`config.mk`:
```
export PLATFORM = asap7
export DESIGN_NAME = mem_arbiter_ctrl_flat
export DESIGN_NICKNAME = d
export VERILOG_FILES = /design/src/rtl/mem_arb_pkg.sv /design/src/rtl/mem_arbiter_ctrl_if.sv /design/src/rtl/mem_arb_rr.sv /design/src/rtl/mem_arbiter_ctrl.sv /design/src/flat_wrapper.sv
export SDC_FILE = /design/constraint.sdc
export NUM_CORES = 1
export LEC_CHECK = 0
export ABC_AREA = 1
export BUFFER_PORTS_ARGS = -buffer_cell BUFx3_ASAP7_75t_R
export CORE_AREA = 1 1 25 25.2
export CORNER = TC
export CTS_CLUSTER_DIAMETER = 5
export DETAILED_ROUTE_END_ITERATION = 6
export DIE_AREA = 0 0 26 26.2
export PLACE_DENSITY = 0.78
export SYNTH_ARGS = -nofsm -noshare
export SYNTH_HDL_FRONTEND = slang
export SYNTH_SLANG_ARGS = --single-unit
```
`constraint.sdc`:
```
# times in ps, capacitances in fF
create_clock -name clk -period 428 [get_ports clk]
set_input_delay 128.4 -clock clk [delete_from_list [all_inputs] [get_ports clk]]
set_output_delay 128.4 -clock clk [all_outputs]
set_load 2 [all_outputs]
```
`src/rtl/mem_arb_pkg.sv`:
```
// rtl/mem_arb_pkg.sv - shared types and constants for the memory-port arbiter
// Contents: FSM state enum, grant encoding, default address/line widths.
package mem_arb_pkg;

    localparam int ADDR_W_DEF = 28;
    localparam int LINE_W_DEF = 128;

    typedef enum logic [1:0] {
        IDLE    = 2'd0,
        SERVE_I = 2'd1,
        SERVE_D = 2'd2,
        RESP    = 2'd3
    } arb_state_e;

    typedef enum logic {
        GNT_I = 1'b0,
        GNT_D = 1'b1
    } arb_gnt_e;

endpackage

```
`src/rtl/mem_arbiter_ctrl_if.sv`:
```
// rtl/mem_arbiter_ctrl_if.sv - cache-side and memory-side bus of the memory-port arbiter
// Signals: i_req/i_addr/i_ack/i_rdata (I-cache), d_req/d_wen/d_addr/d_wdata/d_ack/d_rdata
// (D-cache), mem_read/mem_write/mem_addr/mem_wdata/mem_rdata/mem_ready (memory).
// Modports: slave = arbiter side, master = caches plus memory model.
interface mem_arbiter_ctrl_if
    import mem_arb_pkg::*;
#(
    parameter int ADDR_W = ADDR_W_DEF,
    parameter int LINE_W = LINE_W_DEF
) ();

    logic              i_req;
    logic [ADDR_W-1:0] i_addr;
    logic              i_ack;
    logic [LINE_W-1:0] i_rdata;

    logic              d_req;
    logic              d_wen;
    logic [ADDR_W-1:0] d_addr;
    logic [LINE_W-1:0] d_wdata;
    logic              d_ack;
    logic [LINE_W-1:0] d_rdata;

    logic              mem_read;
    logic              mem_write;
    logic [ADDR_W-1:0] mem_addr;
    logic [LINE_W-1:0] mem_wdata;
    logic [LINE_W-1:0] mem_rdata;
    logic              mem_ready;

    modport slave (
        input  i_req, i_addr, d_req, d_wen, d_addr, d_wdata, mem_rdata, mem_ready,
        output i_ack, i_rdata, d_ack, d_rdata, mem_read, mem_write, mem_addr, mem_wdata
    );

    modport master (
        output i_req, i_addr, d_req, d_wen, d_addr, d_wdata, mem_rdata, mem_ready,
        input  i_ack, i_rdata, d_ack, d_rdata, mem_read, mem_write, mem_addr, mem_wdata
    );

endinterface

```
`src/rtl/mem_arb_rr.sv`:
```
// rtl/mem_arb_rr.sv - two-requester round-robin pick
// Ports: req[0]=I, req[1]=D; last_grant = requester served most recently;
// valid = any request; gnt = chosen requester (meaningful only when valid).
module mem_arb_rr
    import mem_arb_pkg::*;
(
    input  logic [1:0] req,
    input  arb_gnt_e   last_grant,
    output logic       valid,
    output arb_gnt_e   gnt
);

    always_comb begin
        valid = |req;
        gnt   = GNT_I;
        case (req)
            2'b01:   gnt = GNT_I;
            2'b10:   gnt = GNT_D;
            // On a tie the requester that was not served last wins.
            2'b11:   gnt = (last_grant == GNT_I) ? GNT_D : GNT_I;
            default: gnt = GNT_I;
        endcase
    end

endmodule

```
`src/rtl/mem_arbiter_ctrl.sv`:
```
// rtl/mem_arbiter_ctrl.sv - shares the off-chip memory port between I-cache and D-cache misses
// Ports: clk, rst (sync, active-high), bus (mem_arbiter_ctrl_if.slave), stall (pipeline
// freeze while any miss is pending), perf_stall_cnt (stall-cycle counter).
// Optional feature: MEM_ARB_PERF_EN builds the saturating stall counter; otherwise the
// counter output is tied to zero.
module mem_arbiter_ctrl
    import mem_arb_pkg::*;
#(
    parameter int ADDR_W = ADDR_W_DEF,
    parameter int LINE_W = LINE_W_DEF
) (
    input  logic                clk,
    input  logic                rst,
    mem_arbiter_ctrl_if.slave   bus,
    output logic                stall,
    output logic [31:0]         perf_stall_cnt
);

    arb_state_e        state_q, state_d;
    arb_gnt_e          gnt_q;
    arb_gnt_e          last_q;
    logic              wen_q;
    logic [ADDR_W-1:0] addr_q;
    logic [LINE_W-1:0] wdata_q;
    logic [LINE_W-1:0] i_rdata_q;
    logic [LINE_W-1:0] d_rdata_q;

    logic              pick_valid;
    arb_gnt_e          pick;

    mem_arb_rr u_rr (
        .req        ({bus.d_req, bus.i_req}),
        .last_grant (last_q),
        .valid      (pick_valid),
        .gnt        (pick)
    );

    wire grant_now = (state_q == IDLE) && pick_valid;

    always_ff @(posedge clk) begin
        if (rst) state_q <= IDLE;
        else     state_q <= state_d;
    end

    always_comb begin
        state_d       = state_q;
        bus.mem_read  = 1'b0;
        bus.mem_write = 1'b0;
        bus.i_ack     = 1'b0;
        bus.d_ack     = 1'b0;
        case (state_q)
            IDLE: begin
                if (pick_valid) state_d = (pick == GNT_D) ? SERVE_D : SERVE_I;
            end
            SERVE_I: begin
                bus.mem_read = 1'b1;
                if (bus.mem_ready) state_d = RESP;
            end
            SERVE_D: begin
                bus.mem_read  = ~wen_q;
                bus.mem_write = wen_q;
                if (bus.mem_ready) state_d = RESP;
            end
            RESP: begin
                bus.i_ack = (gnt_q == GNT_I);
                bus.d_ack = (gnt_q == GNT_D);
                state_d   = IDLE;
            end
            default: state_d = IDLE;
        endcase
    end

    // Grant-time capture of the request fields, line capture on completion,
    // and round-robin history update once the response has been delivered.
    always_ff @(posedge clk) begin
        if (rst) begin
            gnt_q     <= GNT_I;
            last_q    <= GNT_I;
            wen_q     <= 1'b0;
            addr_q    <= '0;
            wdata_q   <= '0;
            i_rdata_q <= '0;
            d_rdata_q <= '0;
        end else begin
            if (grant_now) begin
                gnt_q <= pick;
                if (pick == GNT_D) begin
                    wen_q   <= bus.d_wen;
                    addr_q  <= bus.d_addr;
                    wdata_q <= bus.d_wdata;
                end else begin
                    wen_q  <= 1'b0;
                    addr_q <= bus.i_addr;
                end
            end
            if (state_q == SERVE_I && bus.mem_ready) begin
                i_rdata_q <= bus.mem_rdata;
            end
            // A write-back returns no line, so d_rdata keeps its last fill.
            if (state_q == SERVE_D && bus.mem_ready && !wen_q) begin
                d_rdata_q <= bus.mem_rdata;
            end
            if (state_q == RESP) begin
                last_q <= gnt_q;
            end
        end
    end

    assign bus.mem_addr  = addr_q;
    assign bus.mem_wdata = wdata_q;
    assign bus.i_rdata   = i_rdata_q;
    assign bus.d_rdata   = d_rdata_q;

    // Held requests mark outstanding misses; reset masks them so the pipeline
    // is never frozen while it is being reset.
    assign stall = ~rst & (bus.i_req | bus.d_req);

`ifdef MEM_ARB_PERF_EN
    logic [31:0] perf_q;

    always_ff @(posedge clk) begin
        if (rst) begin
            perf_q <= '0;
        end else if (stall && perf_q != 32'hFFFF_FFFF) begin
            perf_q <= perf_q + 32'd1;
        end
    end

    assign perf_stall_cnt = perf_q;
`else
    assign perf_stall_cnt = 32'd0;
`endif

endmodule

```
`src/flat_wrapper.sv`:
```
// flat-port wrapper written by rule: the top's interface ports become plain ports
module mem_arbiter_ctrl_flat import mem_arb_pkg::*;
#(
    parameter int ADDR_W = ADDR_W_DEF,
    parameter int LINE_W = LINE_W_DEF
)
  (clk, rst, stall, perf_stall_cnt, bus_i_req, bus_i_addr, bus_d_req, bus_d_wen, bus_d_addr, bus_d_wdata, bus_mem_rdata, bus_mem_ready, bus_i_ack, bus_i_rdata, bus_d_ack, bus_d_rdata, bus_mem_read, bus_mem_write, bus_mem_addr, bus_mem_wdata);
  mem_arbiter_ctrl_if #(.ADDR_W(ADDR_W), .LINE_W(LINE_W)) bus_i ();
  input  logic clk;
  input  logic rst;
  output logic stall;
  output logic [31:0] perf_stall_cnt;
  input wire logic [$bits(bus_i.i_req)-1:0] bus_i_req;
  input wire logic [$bits(bus_i.i_addr)-1:0] bus_i_addr;
  input wire logic [$bits(bus_i.d_req)-1:0] bus_d_req;
  input wire logic [$bits(bus_i.d_wen)-1:0] bus_d_wen;
  input wire logic [$bits(bus_i.d_addr)-1:0] bus_d_addr;
  input wire logic [$bits(bus_i.d_wdata)-1:0] bus_d_wdata;
  input wire logic [$bits(bus_i.mem_rdata)-1:0] bus_mem_rdata;
  input wire logic [$bits(bus_i.mem_ready)-1:0] bus_mem_ready;
  output wire logic [$bits(bus_i.i_ack)-1:0] bus_i_ack;
  output wire logic [$bits(bus_i.i_rdata)-1:0] bus_i_rdata;
  output wire logic [$bits(bus_i.d_ack)-1:0] bus_d_ack;
  output wire logic [$bits(bus_i.d_rdata)-1:0] bus_d_rdata;
  output wire logic [$bits(bus_i.mem_read)-1:0] bus_mem_read;
  output wire logic [$bits(bus_i.mem_write)-1:0] bus_mem_write;
  output wire logic [$bits(bus_i.mem_addr)-1:0] bus_mem_addr;
  output wire logic [$bits(bus_i.mem_wdata)-1:0] bus_mem_wdata;
  assign bus_i.i_req = bus_i_req;
  assign bus_i.i_addr = bus_i_addr;
  assign bus_i.d_req = bus_d_req;
  assign bus_i.d_wen = bus_d_wen;
  assign bus_i.d_addr = bus_d_addr;
  assign bus_i.d_wdata = bus_d_wdata;
  assign bus_i.mem_rdata = bus_mem_rdata;
  assign bus_i.mem_ready = bus_mem_ready;
  assign bus_i_ack = bus_i.i_ack;
  assign bus_i_rdata = bus_i.i_rdata;
  assign bus_d_ack = bus_i.d_ack;
  assign bus_d_rdata = bus_i.d_rdata;
  assign bus_mem_read = bus_i.mem_read;
  assign bus_mem_write = bus_i.mem_write;
  assign bus_mem_addr = bus_i.mem_addr;
  assign bus_mem_wdata = bus_i.mem_wdata;
  mem_arbiter_ctrl #(.ADDR_W(ADDR_W), .LINE_W(LINE_W)) u_core (.clk(clk), .rst(rst), .bus(bus_i), .stall(stall), .perf_stall_cnt(perf_stall_cnt));
endmodule
```
==> run metrics <==
synth unique cells 23; worst min path class in -> reg; CTS Hold Bufs 0; Data arrival, critical path 496 ps; largest net degree at the start of global routing 115; global-route wire length before repair 11080 µm; crit path to u_core.bus.d_rdata[68]; P&R area growth vs syn 29.89%; post-route ant nets 0; most frequent cells in the layout 753 x BUFx3, 447 x AOI21x1, 419 x INVx1; Top-Level Pins about 770; Compound-Gate Fraction of Synth Area 34.69%; post-synthesis simple-gate area fraction under 10%; CTS tree done; Synth Warn # 1; Vias 20770; root buffer cell BUFx8; routed len/inst 2.509 µm; failing checks slew limit; Stages on worst setup path 4; Die X around 26 µm; Post-Place Cells between 2000 and 3000; DR DRC count 0; CTS Buffer Depth 3; Period minus WS final between 400 and 500 ps; I/O Buffers approximately 730; share of layout cells above drive strength 1 a little under a third; worst-case clock skew approximately 7.3 ps; Worst-path clk slew around 12 ps; post-synthesis adder-cell area fraction 0%; reg2reg path depth 7; nets@finish ~3100; post-DP HPWL just under 6000 µm; FF-to-FF Start u_core.state_q[1]; DR pass1 iterations 4; worst-margin pin slew 536.0 ps; mean area per synthesized cell 0.1340 µm²; max-slew violation count 93; Peak VDD IR 4.487 mV; Largest stage delay, worst path 111 ps; Max-Cap Viols 0; total gr overflow 0; Routed WL 7440 µm; Tot GR Track Use 12.84%; Rows around 90; Buf+Inv Stages, Crit Path 2; H-tree Lvls 2; CP max stage cell NAND3x1; crit-path cells BUFx8, BUFx10, NAND3x1, AOI21x1; FF-to-FF setup slack 58 ps; main combinational cell family by area after synthesis compound AO/OA/AOI/OAI gates; Seq/Total Area, Yosys 43.54%; drt initial violations approximately 450; Via density 7.005; Reg2Reg Capture Point u_core.bus.d_rdata[49]; Cell Area, Synth approximately 280 µm²; Die Y 26.20 µm; routability-driven placement congestion ratio 0.6043; Initial Utilization 48.58%; most common cell after layout, fill and taps aside BUFx3; Sum Neg Setup Slack 0 ps; fmax 2420 MHz; TritonCTS Buffers between 50 and 60; final setup fails 0; Worst Setup Path Type in -> reg; crit start category input pin; final worst slack 14.74 ps; ratio of final minimum period to clock period 96.56%; CP max FO 114; Leak 0.3455 µW; CP delay by family, top simple AND/OR/NAND/NOR gates; PwrDens 12500 mW/mm²; XOR/XNOR Fraction of Synth Area 0%; post-synthesis instance total ~2100; Hold Vio Cnt, Final 0; slew margin rel. -67.49%; register bit total from synthesis between 400 and 500; RSZ-0062 raised after global routing no; total clock sinks 417; outcome complete, but fails checks; vias in the first global route between 20000 and 25000; die area 681.2 µm²; Core Area 574.8 µm²; fillers 2722; critical path required time just over 500 ps; ANT cells 0; CP Capture Type flip-flop; setup slack at placement 48.65 ps; Critical Path Start bus_mem_ready; Post-Layout Cell Count 2965; fin util 63.10%; clock latency on the worst-skew pair between 90 and 100 ps
## cells by family after synthesis
family                 Yosys count
AOI/OAI and AO/OA              863
buffers and inverters          626
DFF                            417
and+or+nand+nor                177
other                            1
## synthesized netlist by cell type, drive strengths merged
cell type | count | area (µm²)
TIELO | 1 | 0.04374
AND2 | 4 | 0.4082
NAND3 | 128 | 20.53
AND3 | 1 | 0.08748
BUF | 203 | 17.01
AO21 | 129 | 11.28
OAI21 | 286 | 33.36
OA21 | 1 | 0.1021
NAND2 | 38 | 3.499
INV | 423 | 18.60
DFFHQN | 417 | 121.6
OR3 | 2 | 0.1750
AOI21 | 447 | 52.14
NOR2 | 4 | 0.4082
## flip-flops by register name, summed over array words and instances (netlist names)
name / cells
u_core.last_q: 1
u_core.bus.i_rdata: 128
u_core.bus.mem_addr: 28
u_core.wen_q: 1
u_core.gnt_q: 1
u_core.bus.mem_wdata: 128
u_core.state_q: 2
u_core.bus.d_rdata: 128
## tightest hold or removal path, delay by kind of cell
family          cells  cell delay, ps
compound gates      2              19
buf+inv             1              14
## metal layers
metal / track usage (%) / vias up / routed length [µm] / share of wire [%]
M7: 0 / - / 0 / 0
M1: - / 7948 / - / -
M4: 7.391 / 544 / 1049 / 14
M3: 24.68 / 1453 / 3347 / 45
M5: 5.989 / 10 / 647 / 8.7
M6: 0.1378 / 2 / 10 / 0.13
M2: 25.24 / 10810 / 2385 / 32
## layout make-up
type,instances,area [µm²],share of cell area [%]
Clock buffer,77,20.89,5.760
Clock inverter,21,2.814,0.7758
Inverter,423,18.78,5.177
Multi-Input combinational cell,1040,122.0,33.63
Sequential cell,417,121.6,33.53
Tap cell,178,5.190,1.431
Tie cell,32,1.400,0.3859
Timing Repair Buffer,777,70.01,19.30
## metrics by stage
stage	instance area, µm²	hold WS, ps	total power (µW)
4_1_cts	362.1	43.00	4544
6_report	362.7	49.05	4533
3_3_place_gp	338.4	52.57	2922
2_1_floorplan	280.6	51.32	2507
3_5_place_dp	338.4	52.94	2941
5_1_grt	362.7	42.10	4651
## report_power, final
part	total [µW]	leakage, µW	switching, µW	internal, µW
sequential	1630	0.0931	130	1500
clock	1620	0.0353	573	1050
combinational	1280	0.217	762	520
## how the worst min path moves through the flow
stage / cells after the start / end / startpoint / slack [ps]
finish: 3 / u_core.bus.mem_wdata[37] / bus_d_wdata[37] / 49
global route: 3 / u_core.bus.mem_wdata[82] / bus_d_wdata[82] / 42
CTS: 3 / u_core.bus.mem_wdata[116] / bus_d_wdata[116] / 43
detailed placement: 1 / u_core.bus.i_rdata[111] / u_core.bus.i_rdata[111] / 53
global placement: 1 / u_core.bus.i_rdata[103] / u_core.bus.i_rdata[103] / 53
floorplan: 1 / u_core.bus.mem_wdata[0] / u_core.bus.mem_wdata[0] / 51
## timing repair
action | in CTS | in global routing
setup buffers | 0 | 2
pin swaps | 0 | 0
cloned | 0 | 0
gates resized for setup | 2 | 0
setup endpoints to repair | 1 | 1
endpoints found under the hold margin | 0 | 0
(Power assumes the default switching activity.)
